===== src/rtl/uart_transceiver_if.sv =====
// UART transceiver bundle: configuration, TX handshake, RX result and the
// two serial pins. The transceiver takes the slave side; the agent/DUT-side
// logic (or a testbench) takes the master side.
interface uart_transceiver_if #(
    parameter int DATA_WIDTH = 8,
    parameter int DIV_WIDTH  = 16
);
    logic [DIV_WIDTH-1:0]  baud_div;
    logic [1:0]            parity_mode;
    logic [DATA_WIDTH-1:0] tx_data;
    logic                  tx_valid;
    logic                  tx_ready;
    logic                  tx;
    logic                  rx;
    logic [DATA_WIDTH-1:0] rx_data;
    logic                  rx_valid;
    logic                  rx_parity_err;
    logic                  rx_frame_err;

    modport master (
        output baud_div, parity_mode, tx_data, tx_valid, rx,
        input  tx_ready, tx, rx_data, rx_valid, rx_parity_err, rx_frame_err
    );

    modport slave (
        input  baud_div, parity_mode, tx_data, tx_valid, rx,
        output tx_ready, tx, rx_data, rx_valid, rx_parity_err, rx_frame_err
    );
endinterface


===== src/rtl/uart_transceiver.sv =====
// Full-duplex UART transceiver with run-time baud divisor.
// Optional feature macro: UART_PARITY_EN. When defined, parity generation and
// checking follow parity_mode; when undefined, frames never carry a parity bit
// and rx_parity_err stays 0.
//
// TX FSM
//   state     | meaning
//   TX_IDLE   | line high, tx_ready asserted
//   TX_START  | driving start bit (0)
//   TX_DATA   | driving data bits, LSB first
//   TX_PARITY | driving parity bit
//   TX_STOP   | driving STOP_BITS stop bits (1)
//
// RX FSM
//   state     | meaning
//   RX_IDLE   | waiting for synchronised low
//   RX_START  | waiting half a bit to confirm the start bit
//   RX_DATA   | sampling data bits at bit centres
//   RX_PARITY | sampling parity bit
//   RX_STOP   | sampling first stop bit, then publishing the word
//   RX_WAIT   | framing error seen, waiting for line to return high
module uart_transceiver #(
    parameter int DATA_WIDTH = 8,
    parameter int OVERSAMPLE = 16,
    parameter int DIV_WIDTH  = 16,
    parameter int STOP_BITS  = 1
) (
    input  logic              clk,
    input  logic              reset,
    uart_transceiver_if.slave uart_io
);
    localparam int OS_W  = $clog2(OVERSAMPLE);
    localparam int BIT_W = $clog2(DATA_WIDTH);

    localparam logic [OS_W-1:0]  OS_LAST   = OS_W'(OVERSAMPLE - 1);
    localparam logic [OS_W-1:0]  OS_HALF   = OS_W'(OVERSAMPLE / 2 - 1);
    localparam logic [BIT_W-1:0] DATA_LAST = BIT_W'(DATA_WIDTH - 1);
    localparam logic [BIT_W-1:0] STOP_LAST = BIT_W'(STOP_BITS - 1);

`ifdef UART_PARITY_EN
    localparam logic PARITY_ON = 1'b1;
`else
    localparam logic PARITY_ON = 1'b0;
`endif

    localparam logic [2:0] TX_IDLE   = 3'd0;
    localparam logic [2:0] TX_START  = 3'd1;
    localparam logic [2:0] TX_DATA   = 3'd2;
    localparam logic [2:0] TX_PARITY = 3'd3;
    localparam logic [2:0] TX_STOP   = 3'd4;

    localparam logic [2:0] RX_IDLE   = 3'd0;
    localparam logic [2:0] RX_START  = 3'd1;
    localparam logic [2:0] RX_DATA   = 3'd2;
    localparam logic [2:0] RX_PARITY = 3'd3;
    localparam logic [2:0] RX_STOP   = 3'd4;
    localparam logic [2:0] RX_WAIT   = 3'd5;

    // parity_mode 11 is treated as "no parity"
    logic par_en_in;
    logic par_odd_in;
    assign par_en_in  = PARITY_ON && ((uart_io.parity_mode == 2'b01) || (uart_io.parity_mode == 2'b10));
    assign par_odd_in = (uart_io.parity_mode == 2'b10);

    // ---------------- transmitter ----------------
    logic [2:0]            tx_state_q,   tx_state_d;
    logic [DIV_WIDTH-1:0]  tx_div_q,     tx_div_d;
    logic [DIV_WIDTH-1:0]  tx_div_cnt_q, tx_div_cnt_d;
    logic [OS_W-1:0]       tx_os_cnt_q,  tx_os_cnt_d;
    logic [BIT_W-1:0]      tx_bit_cnt_q, tx_bit_cnt_d;
    logic [DATA_WIDTH-1:0] tx_shift_q,   tx_shift_d;
    logic                  tx_par_en_q,  tx_par_en_d;
    logic                  tx_par_bit_q, tx_par_bit_d;
    logic                  tx_q,         tx_d;
    logic                  tx_tick;
    logic                  tx_bit_end;

    // TX next-state: one bit period is OVERSAMPLE ticks of the private divider
    always_comb begin
        tx_state_d   = tx_state_q;
        tx_div_d     = tx_div_q;
        tx_div_cnt_d = tx_div_cnt_q;
        tx_os_cnt_d  = tx_os_cnt_q;
        tx_bit_cnt_d = tx_bit_cnt_q;
        tx_shift_d   = tx_shift_q;
        tx_par_en_d  = tx_par_en_q;
        tx_par_bit_d = tx_par_bit_q;
        tx_d         = tx_q;
        tx_tick      = (tx_div_cnt_q == tx_div_q);
        tx_bit_end   = tx_tick && (tx_os_cnt_q == OS_LAST);

        if (tx_state_q != TX_IDLE) begin
            tx_div_cnt_d = tx_tick ? '0 : tx_div_cnt_q + DIV_WIDTH'(1);
            if (tx_tick) begin
                tx_os_cnt_d = tx_bit_end ? '0 : tx_os_cnt_q + OS_W'(1);
            end
        end

        case (tx_state_q)
            TX_IDLE: begin
                if (uart_io.tx_valid) begin
                    tx_state_d   = TX_START;
                    tx_div_d     = uart_io.baud_div;
                    tx_div_cnt_d = '0;
                    tx_os_cnt_d  = '0;
                    tx_bit_cnt_d = '0;
                    tx_shift_d   = uart_io.tx_data;
                    tx_par_en_d  = par_en_in;
                    tx_par_bit_d = (^uart_io.tx_data) ^ par_odd_in;
                    tx_d         = 1'b0;
                end
            end
            TX_START: begin
                if (tx_bit_end) begin
                    tx_state_d = TX_DATA;
                    tx_d       = tx_shift_q[0];
                    tx_shift_d = {1'b0, tx_shift_q[DATA_WIDTH-1:1]};
                end
            end
            TX_DATA: begin
                if (tx_bit_end) begin
                    if (tx_bit_cnt_q == DATA_LAST) begin
                        tx_bit_cnt_d = '0;
                        if (tx_par_en_q) begin
                            tx_state_d = TX_PARITY;
                            tx_d       = tx_par_bit_q;
                        end else begin
                            tx_state_d = TX_STOP;
                            tx_d       = 1'b1;
                        end
                    end else begin
                        tx_bit_cnt_d = tx_bit_cnt_q + BIT_W'(1);
                        tx_d         = tx_shift_q[0];
                        tx_shift_d   = {1'b0, tx_shift_q[DATA_WIDTH-1:1]};
                    end
                end
            end
            TX_PARITY: begin
                if (tx_bit_end) begin
                    tx_state_d   = TX_STOP;
                    tx_bit_cnt_d = '0;
                    tx_d         = 1'b1;
                end
            end
            TX_STOP: begin
                if (tx_bit_end) begin
                    if (tx_bit_cnt_q == STOP_LAST) begin
                        tx_state_d = TX_IDLE;
                    end else begin
                        tx_bit_cnt_d = tx_bit_cnt_q + BIT_W'(1);
                    end
                end
            end
            default: begin
                tx_state_d = TX_IDLE;
                tx_d       = 1'b1;
            end
        endcase
    end

    // TX registers; reset returns the line high immediately
    always_ff @(posedge clk or posedge reset) begin
        if (reset) begin
            tx_state_q   <= TX_IDLE;
            tx_div_q     <= '0;
            tx_div_cnt_q <= '0;
            tx_os_cnt_q  <= '0;
            tx_bit_cnt_q <= '0;
            tx_shift_q   <= '0;
            tx_par_en_q  <= 1'b0;
            tx_par_bit_q <= 1'b0;
            tx_q         <= 1'b1;
        end else begin
            tx_state_q   <= tx_state_d;
            tx_div_q     <= tx_div_d;
            tx_div_cnt_q <= tx_div_cnt_d;
            tx_os_cnt_q  <= tx_os_cnt_d;
            tx_bit_cnt_q <= tx_bit_cnt_d;
            tx_shift_q   <= tx_shift_d;
            tx_par_en_q  <= tx_par_en_d;
            tx_par_bit_q <= tx_par_bit_d;
            tx_q         <= tx_d;
        end
    end

    assign uart_io.tx       = tx_q;
    assign uart_io.tx_ready = (tx_state_q == TX_IDLE);

    // ---------------- receiver ----------------
    logic                  rx_s1_q, rx_s2_q;
    logic                  rx_sync;
    logic [2:0]            rx_state_q,     rx_state_d;
    logic [DIV_WIDTH-1:0]  rx_div_q,       rx_div_d;
    logic [DIV_WIDTH-1:0]  rx_div_cnt_q,   rx_div_cnt_d;
    logic [OS_W-1:0]       rx_os_cnt_q,    rx_os_cnt_d;
    logic [BIT_W-1:0]      rx_bit_cnt_q,   rx_bit_cnt_d;
    logic [DATA_WIDTH-1:0] rx_shift_q,     rx_shift_d;
    logic                  rx_par_en_q,    rx_par_en_d;
    logic                  rx_par_odd_q,   rx_par_odd_d;
    logic                  rx_pend_perr_q, rx_pend_perr_d;
    logic [DATA_WIDTH-1:0] rx_data_q,      rx_data_d;
    logic                  rx_valid_q,     rx_valid_d;
    logic                  rx_perr_q,      rx_perr_d;
    logic                  rx_ferr_q,      rx_ferr_d;
    logic                  rx_tick;
    logic                  rx_sample;

    // Two-flop synchroniser; idles high so reset does not look like a start bit
    always_ff @(posedge clk or posedge reset) begin
        if (reset) begin
            rx_s1_q <= 1'b1;
            rx_s2_q <= 1'b1;
        end else begin
            rx_s1_q <= uart_io.rx;
            rx_s2_q <= rx_s1_q;
        end
    end

    assign rx_sync = rx_s2_q;

    // RX next-state: first sample at half a bit, then every full bit period
    always_comb begin
        rx_state_d     = rx_state_q;
        rx_div_d       = rx_div_q;
        rx_div_cnt_d   = rx_div_cnt_q;
        rx_os_cnt_d    = rx_os_cnt_q;
        rx_bit_cnt_d   = rx_bit_cnt_q;
        rx_shift_d     = rx_shift_q;
        rx_par_en_d    = rx_par_en_q;
        rx_par_odd_d   = rx_par_odd_q;
        rx_pend_perr_d = rx_pend_perr_q;
        rx_data_d      = rx_data_q;
        rx_valid_d     = 1'b0;
        rx_perr_d      = rx_perr_q;
        rx_ferr_d      = rx_ferr_q;
        rx_tick        = (rx_div_cnt_q == rx_div_q);
        rx_sample      = rx_tick &&
                         (rx_os_cnt_q == ((rx_state_q == RX_START) ? OS_HALF : OS_LAST));

        if ((rx_state_q != RX_IDLE) && (rx_state_q != RX_WAIT)) begin
            rx_div_cnt_d = rx_tick ? '0 : rx_div_cnt_q + DIV_WIDTH'(1);
            if (rx_tick) begin
                rx_os_cnt_d = rx_sample ? '0 : rx_os_cnt_q + OS_W'(1);
            end
        end

        case (rx_state_q)
            RX_IDLE: begin
                if (!rx_sync) begin
                    rx_state_d     = RX_START;
                    rx_div_d       = uart_io.baud_div;
                    rx_div_cnt_d   = '0;
                    rx_os_cnt_d    = '0;
                    rx_bit_cnt_d   = '0;
                    rx_par_en_d    = par_en_in;
                    rx_par_odd_d   = par_odd_in;
                    rx_pend_perr_d = 1'b0;
                end
            end
            RX_START: begin
                if (rx_sample) begin
                    rx_state_d = rx_sync ? RX_IDLE : RX_DATA;
                end
            end
            RX_DATA: begin
                if (rx_sample) begin
                    rx_shift_d = {rx_sync, rx_shift_q[DATA_WIDTH-1:1]};
                    if (rx_bit_cnt_q == DATA_LAST) begin
                        rx_bit_cnt_d = '0;
                        rx_state_d   = rx_par_en_q ? RX_PARITY : RX_STOP;
                    end else begin
                        rx_bit_cnt_d = rx_bit_cnt_q + BIT_W'(1);
                    end
                end
            end
            RX_PARITY: begin
                if (rx_sample) begin
                    rx_pend_perr_d = ((^rx_shift_q) ^ rx_sync) != rx_par_odd_q;
                    rx_state_d     = RX_STOP;
                end
            end
            RX_STOP: begin
                if (rx_sample) begin
                    rx_valid_d = 1'b1;
                    rx_data_d  = rx_shift_q;
                    rx_perr_d  = PARITY_ON && rx_pend_perr_q;
                    rx_ferr_d  = !rx_sync;
                    rx_state_d = rx_sync ? RX_IDLE : RX_WAIT;
                end
            end
            RX_WAIT: begin
                if (rx_sync) begin
                    rx_state_d = RX_IDLE;
                end
            end
            default: rx_state_d = RX_IDLE;
        endcase
    end

    // RX registers; outputs only change on the rx_valid cycle
    always_ff @(posedge clk or posedge reset) begin
        if (reset) begin
            rx_state_q     <= RX_IDLE;
            rx_div_q       <= '0;
            rx_div_cnt_q   <= '0;
            rx_os_cnt_q    <= '0;
            rx_bit_cnt_q   <= '0;
            rx_shift_q     <= '0;
            rx_par_en_q    <= 1'b0;
            rx_par_odd_q   <= 1'b0;
            rx_pend_perr_q <= 1'b0;
            rx_data_q      <= '0;
            rx_valid_q     <= 1'b0;
            rx_perr_q      <= 1'b0;
            rx_ferr_q      <= 1'b0;
        end else begin
            rx_state_q     <= rx_state_d;
            rx_div_q       <= rx_div_d;
            rx_div_cnt_q   <= rx_div_cnt_d;
            rx_os_cnt_q    <= rx_os_cnt_d;
            rx_bit_cnt_q   <= rx_bit_cnt_d;
            rx_shift_q     <= rx_shift_d;
            rx_par_en_q    <= rx_par_en_d;
            rx_par_odd_q   <= rx_par_odd_d;
            rx_pend_perr_q <= rx_pend_perr_d;
            rx_data_q      <= rx_data_d;
            rx_valid_q     <= rx_valid_d;
            rx_perr_q      <= rx_perr_d;
            rx_ferr_q      <= rx_ferr_d;
        end
    end

    assign uart_io.rx_data       = rx_data_q;
    assign uart_io.rx_valid      = rx_valid_q;
    assign uart_io.rx_parity_err = PARITY_ON ? rx_perr_q : 1'b0;
    assign uart_io.rx_frame_err  = rx_ferr_q;
endmodule


===== src/flat_wrapper.sv =====
// flat-port wrapper written by rule: the top's interface ports become plain ports
module uart_transceiver_flat 
#(
    parameter int DATA_WIDTH = 8,
    parameter int OVERSAMPLE = 16,
    parameter int DIV_WIDTH  = 16,
    parameter int STOP_BITS  = 1
)
  (clk, reset, uart_io_baud_div, uart_io_parity_mode, uart_io_tx_data, uart_io_tx_valid, uart_io_rx, uart_io_tx_ready, uart_io_tx, uart_io_rx_data, uart_io_rx_valid, uart_io_rx_parity_err, uart_io_rx_frame_err);
  uart_transceiver_if #(.DATA_WIDTH(DATA_WIDTH), .DIV_WIDTH(DIV_WIDTH)) uart_io_i ();
  input  logic clk;
  input  logic reset;
  input wire logic [$bits(uart_io_i.baud_div)-1:0] uart_io_baud_div;
  input wire logic [$bits(uart_io_i.parity_mode)-1:0] uart_io_parity_mode;
  input wire logic [$bits(uart_io_i.tx_data)-1:0] uart_io_tx_data;
  input wire logic [$bits(uart_io_i.tx_valid)-1:0] uart_io_tx_valid;
  input wire logic [$bits(uart_io_i.rx)-1:0] uart_io_rx;
  output wire logic [$bits(uart_io_i.tx_ready)-1:0] uart_io_tx_ready;
  output wire logic [$bits(uart_io_i.tx)-1:0] uart_io_tx;
  output wire logic [$bits(uart_io_i.rx_data)-1:0] uart_io_rx_data;
  output wire logic [$bits(uart_io_i.rx_valid)-1:0] uart_io_rx_valid;
  output wire logic [$bits(uart_io_i.rx_parity_err)-1:0] uart_io_rx_parity_err;
  output wire logic [$bits(uart_io_i.rx_frame_err)-1:0] uart_io_rx_frame_err;
  assign uart_io_i.baud_div = uart_io_baud_div;
  assign uart_io_i.parity_mode = uart_io_parity_mode;
  assign uart_io_i.tx_data = uart_io_tx_data;
  assign uart_io_i.tx_valid = uart_io_tx_valid;
  assign uart_io_i.rx = uart_io_rx;
  assign uart_io_tx_ready = uart_io_i.tx_ready;
  assign uart_io_tx = uart_io_i.tx;
  assign uart_io_rx_data = uart_io_i.rx_data;
  assign uart_io_rx_valid = uart_io_i.rx_valid;
  assign uart_io_rx_parity_err = uart_io_i.rx_parity_err;
  assign uart_io_rx_frame_err = uart_io_i.rx_frame_err;
  uart_transceiver #(.DATA_WIDTH(DATA_WIDTH), .OVERSAMPLE(OVERSAMPLE), .DIV_WIDTH(DIV_WIDTH), .STOP_BITS(STOP_BITS)) u_core (.clk(clk), .reset(reset), .uart_io(uart_io_i));
endmodule

===== config.mk =====
export PLATFORM = asap7
export DESIGN_NAME = uart_transceiver_flat
export DESIGN_NICKNAME = d
export VERILOG_FILES = /design/src/rtl/uart_transceiver_if.sv /design/src/rtl/uart_transceiver.sv /design/src/flat_wrapper.sv
export SDC_FILE = /design/constraint.sdc
export NUM_CORES = 1
export LEC_CHECK = 0
export BUFFER_PORTS_ARGS = -buffer_cell BUFx3_ASAP7_75t_R
export CORE_ASPECT_RATIO = 0.6
export CORE_MARGIN = 2.5
export CORE_UTILIZATION = 60
export CORNER = BC
export CTS_CLUSTER_SIZE = 12
export DETAILED_ROUTE_END_ITERATION = 10
export PLACE_DENSITY_LB_ADDON = 0.3
export SKIP_LAST_GASP = 1
export SLEW_MARGIN = 40
export SYNTH_ARGS = -nofsm -noshare
export SYNTH_HDL_FRONTEND = slang
export SYNTH_SLANG_ARGS = --single-unit

===== constraint.sdc =====
# times in ps, capacitances in fF
create_clock -name clk -period 483 [get_ports clk]
set_input_delay 96.6 -clock clk [delete_from_list [all_inputs] [get_ports clk]]
set_output_delay 96.6 -clock clk [all_outputs]
set_load 3 [all_outputs]

# Word-level counts from Yosys, hierarchy flattened
# Cells that the tools add are included.
# totals
register_bits	113
elab_cells	141
input_bits	30
output_inout_bits	13
# op_classes
add_sub_neg	6
bitwise_logic	2
n_reduce_logical	22
n_mux	61
eq_ne	32
# op_table
cell	n
$mux W16	8
$mux W3	24
$mux W4	11
$add A16 B1 Y16 const B	2
$eq A16 B16 Y1	2
$mux W8	4
$ne A2 B1 Y1 const B	12
$pmux W8 S3	1
$pmux W3 S6	1
$eq A3 B3 Y1 const B	5
$pmux W3 S5	1
$reduce_and A7 Y1	2
$eq A3 B2 Y1 const B	4
$pmux W3 S4	1
$reduce_and A5 Y1	2
$logic_not A3 Y1	3
$reduce_bool A3 Y1	3
$add A4 B1 Y4 const B	2
$ne A2 B2 Y1 const B	4
$reduce_and A2 Y1	4
$mux W1	7
$add A3 B1 Y3 const B	2
$eq A3 B1 Y1 const B	2
$pmux W3 S2	1
other kinds (12)	15

# Longest topological paths before layout
# depth
word_depth	9
ltp_mapped	9

# Least setup slack after synthesis
# OpenSTA, ideal clock, no wires.
# synth_timing
path_kind	register to register
from	reg u_core.rx_state_q[0]
to	reg u_core.rx_div_cnt_q[13]
path_stages_with_launch	9
setup_ps	14.6
path_buffers	2
arrival_ps	229.8
slack_ps	238.6
synth_period_minus_slack_ps	244.4
path_cell_list	DFFASRHQNx1 -> BUFx4f -> XNOR2x2 -> AO211x2 -> OR5x1 -> BUFx3 -> OR4x1 -> XOR2x2 -> AND2x2
# synth_via
elab_chain_cells	5
elab_cells_between_ends	7
# synth_lines
item	line	source
from (decl)	uart_transceiver.sv:192	logic [2:0] rx_state_q, rx_state_d;
from (signal assigned)	uart_transceiver.sv:317	rx_state_q <= rx_state_d;
$ne A3 B3 Y1 or $reduce_bool A3 Y1 (tied branches)	uart_transceiver.sv:240	if ((rx_state_q != RX_IDLE) && (rx_state_q != RX_WAIT)) begin
$logic_and A1 B1 Y1	uart_transceiver.sv:240	
$mux W16	uart_transceiver.sv:240	
$mux W16	uart_transceiver.sv:249	if (!rx_sync) begin
$mux W16 (*)	uart_transceiver.sv:247	case (rx_state_q)
named net u_core.rx_div_cnt_d[13]	uart_transceiver.sv:194	logic [DIV_WIDTH-1:0] rx_div_cnt_q, rx_div_cnt_d;
to (signal assigned)	uart_transceiver.sv:319	rx_div_cnt_q <= rx_div_cnt_d;
to (decl)	uart_transceiver.sv:194	
# The timed path passes the listed nets; every way through them passes the cells marked *.
# A chain may end at the register's enable or synchronous reset.

# Worst setup path in the final report
# layout_timing
from	reg u_core.tx_state_q[0]
to	out uart_io_tx_ready
# layout_via
elab_chain_cells	1
# layout_lines
item	line	source
from (decl)	uart_transceiver.sv:66	logic [2:0] tx_state_q, tx_state_d;
from (signal assigned)	uart_transceiver.sv:174	tx_state_q <= tx_state_d;
$logic_not A3 Y1	uart_transceiver.sv:187	assign uart_io.tx_ready = (tx_state_q == TX_IDLE);
to (decl)	flat_wrapper.sv:18	output wire logic [$bits(uart_io_i.tx_ready)-1:0] uart_io_tx_ready;
# Every way passes these cells.

==> summary.txt <==
Yosys
  • Synthesized area: 90.3 sq um
  • YS warnings: 1
  • Yosys reg bits: 113
  • Synth top area cells: DFFASRHQNx1 47%, XOR2x2 6.7%, OA21x2 6.3%
  • Synth Area per Inst: 0.155 sq um
  • Post-synthesis sequential area ratio: 0.474
  • Synth Instances: 583
  • Netlist cell types: 39
  • Top-area cell type share of the netlist area: 0.474
  • Synth area leader: DFFASRHQNx1
  • Ys async rst share: 1.00
  • Prevailing post-synth register cell: DFFASRHQNx1

Hold path
  • Worst hold path type: flop to flop
  • Hold depth: 1
  • Worst Min Path Start: u_core.rx_s1_q
  • WHS Endpoint: u_core.rx_s2_q

Clock tree
  • Clk root buf: BUFx4
  • TritonCTS Buffers: 17
  • Worst-Skew Late Latency: 62 ps
  • Post-cts resize count: 0
  • # Post-CTS Setup Buffers: 0
  • Max clock buf depth: 2
  • CTS tree: done
  • Htree depth: 4
  • Clock Pin Slew Worst Setup and Hold Paths: 11 ps
  • Clock sinks: 113
  • Post-CTS Hold Fix Bufs: 0

STA
  • Tightest Pin Transition: 171 ps
  • Slew headroom: 0.464
  • Final Hold Vio Count: 0
  • Setup violators final: 0
  • Maximum clock frequency: 3160 MHz
  • Setup TNS: 0 ps
  • Tcrit/Tclk final: 0.655
  • RSZ-0062 raised after global routing: false
  • Minimum clock period: 316 ps
  • Clock skew: 4.20 ps
  • Slew Viols, Final: 0

Drt
  • Vias/cell: 7.34
  • Detailed-route DRC error count: 0
  • Wl on M2: 646 um
  • DRT Pass-1 Iters: 4
  • Initial drt markers: 160
  • M4 routed WL: 197 um
  • Total routed wirelength: 1640 um
  • Routed vias: 5889
  • DRT antenna net count: 0
  • Wire length per cell: 2.05 um
  • DR WL M3: 749 um

Placed design
  • Routability cong.: 0.558
  • Hpwl dp: 1200 um
  • I/O Buffers: 39

Critical path
  • FF-to-FF path depth: 6
  • CP Launch Type: flop
  • Setup Crit Path Kind: flop to primary output
  • Max stage delay on crit path: 63 ps
  • Worst-path cell chain: AND2x2, NAND2x1, INVx2, BUFx3
  • R2R Setup Slk: 205 ps
  • Arrival @ worst endpoint: 220 ps
  • Crit Reg-Reg Endpoint: u_core.rx_div_cnt_q[13]
  • WP data required: 386 ps
  • Crit path max fanout: 9
  • Slowest CP cell: DFFASRHQNx1
  • Crit. End Element: primary output
  • Worst r2r src: u_core.rx_state_q[0]

Flow run
  • Max Cap Viol: 0

Power
  • Internal Pwr Total: 0.000777 W
  • Logic pwr share: 0.209
  • Flop pwr share: 0.367
  • Clk pwr share: 0.424
  • Pleak: 53.3 nW
  • Maximum vdd drop: 4.17 mV
  • Net Sw Frac: 0.276
  • Net switching power: 0.000296 W
  • Power Density: 10300 nW/um^2

Die
  • Row Count: 34
  • Die area: 302 sq um
  • Die Y: 14.5 um
  • I/O pin count: 43
  • Initial Util: 0.624
  • Core Region: 145 sq um
  • Die X: 20.8 um

Cells and area
  • Layout area overhead: 14.8%
  • Layout Utilization: 0.716
  • ANT cells: 0
  • Commonest non-fill, non-tap cells in the layout: 113 x DFFASRHQNx1, 113 x TIEHIx1, 56 x OA21x2
  • Ratio of cells with drive above 1 in the final layout: 0.315
  • Nets: 753
  • # fillers: 681

Global routing
  • Largest net degree at the start of global routing: 50
  • Gr ovfl total: 0
  • First-pass GRT wire length: 2660 um
  • Total GRT Usage: 0.0666
  • Number of global-route vias before repair: 5243

Status
  • Outcome: complete, no violations
-- area by class of cell --
| type | count | area (sq um) | share of cell area |
|---|---|---|---|
| Tap cell | 68 | 1.98 | 0.0191 |
| Clock inverter | 1 | 0.0875 | 0.000844 |
| Multi-Input combinational cell | 392 | 42.7 | 0.412 |
| Inverter | 43 | 1.92 | 0.0186 |
| Tie cell | 114 | 4.99 | 0.0481 |
| Clock buffer | 29 | 5.50 | 0.0530 |
| Timing Repair Buffer | 42 | 3.67 | 0.0354 |
| Sequential cell | 113 | 42.8 | 0.413 |
-- flip-flops by register name (all words and copies together) (netlist names) --
register / count
u_core.rx_div_q: 16
u_core.tx_shift_q: 8
u_core.rx_os_cnt_q: 4
u_core.rx_div_cnt_q: 16
u_core.rx_s1_q: 1
u_core.uart_io.rx_valid: 1
u_core.tx_bit_cnt_q: 3
u_core.rx_bit_cnt_q: 3
u_core.rx_s2_q: 1
u_core.uart_io.rx_data: 8
u_core.uart_io.tx: 1
u_core.tx_state_q: 3
u_core.tx_os_cnt_q: 4
u_core.uart_io.rx_frame_err: 1
u_core.tx_div_cnt_q: 16
u_core.rx_shift_q: 8
u_core.rx_state_q: 3
u_core.tx_div_q: 16
-- critical path, delay by kind of cell (launching register included) --
kind | cells | cell delay (ps)
flip-flops | 1 | 63
AND/OR/NAND/NOR | 2 | 53
buffers and inverters | 2 | 42
-- power groups by stage --
stage	clock (W)	combinational [W]	sequential, W
after floorplan	0	0.000219	0.000379
after global placement	0	0.000218	0.000396
after detailed placement	0	0.000222	0.000398
after CTS	0.000455	0.000223	0.000393
after global routing	0.000467	0.000235	0.000398
final	0.000454	0.000224	0.000394
-- how the worst max path moves through the flow --
| stage | startpoint | endpoint | slack (ps) | cells past startpoint |
|---|---|---|---|---|
| 6_report | u_core.tx_state_q[0] | uart_io_tx_ready | 167 | 4 |
| 5_1_grt | u_core.tx_state_q[0] | uart_io_tx_ready | 157 | 4 |
| 4_1_cts | u_core.tx_state_q[0] | uart_io_tx_ready | 165 | 4 |
| 3_5_place_dp | u_core.rx_state_q[0] | u_core.rx_div_cnt_q[13] | 210 | 6 |
| 3_3_place_gp | u_core.tx_state_q[0] | u_core.tx_os_cnt_q[1] | 194 | 6 |
| 2_1_floorplan | reset | u_core.rx_s1_q | 89 | 1 |
-- through the flow --
step / instance area [sq um] / hold WS, ps / power [W] / setup WS [ps] / std cells
2_1_floorplan: 95.2 / 30.8 / 0.000598 / 89.4 / 695
3_3_place_gp: 98.1 / 30.9 / 0.000614 / 194 / 772
3_5_place_dp: 98.1 / 31.1 / 0.000619 / 210 / 772
4_1_cts: 104 / 31.3 / 0.00107 / 165 / 802
5_1_grt: 104 / 28.9 / 0.00110 / 157 / 802
6_report: 104 / 31.4 / 0.00107 / 167 / 802
-- logic make-up after synthesis --
family,count (synthesis),synth area share
AND/OR/NAND/NOR,189,0.195
AO/OA/AOI/OAI,160,0.201
flip-flops,113,0.474
buffers and inverters,76,0.0525
XOR/XNOR,43,0.0765
other,2,0.000969
-- metal layers --
metal  GRT usage  share of wire
M2         0.169           0.39
M3         0.118           0.46
M4        0.0204           0.12
M5        0.0199          0.031
M6             0              0
M7             0              0
-- Yosys cell counts (3+ instances only) --
library cell    n
NOR2x1         20
AND3x1         18
AND4x1          4
XNOR2x2         4
AO21x1         28
BUFx2          20
DFFASRHQNx1   113
OA211x2         4
OR4x1          15
OA31x2          4
AOI21x1        28
AO32x1          6
OA21x2         56
OR5x1           9
BUFx3           8
NOR3x1          3
OR3x1          24
XOR2x2         38
AND2x2         30
OR2x2          13
INVx1          41
AOI211x1        3
BUFx6f          3
OAI21x1        23
NAND2x1        49
Power figures use the tool's default switching activity.
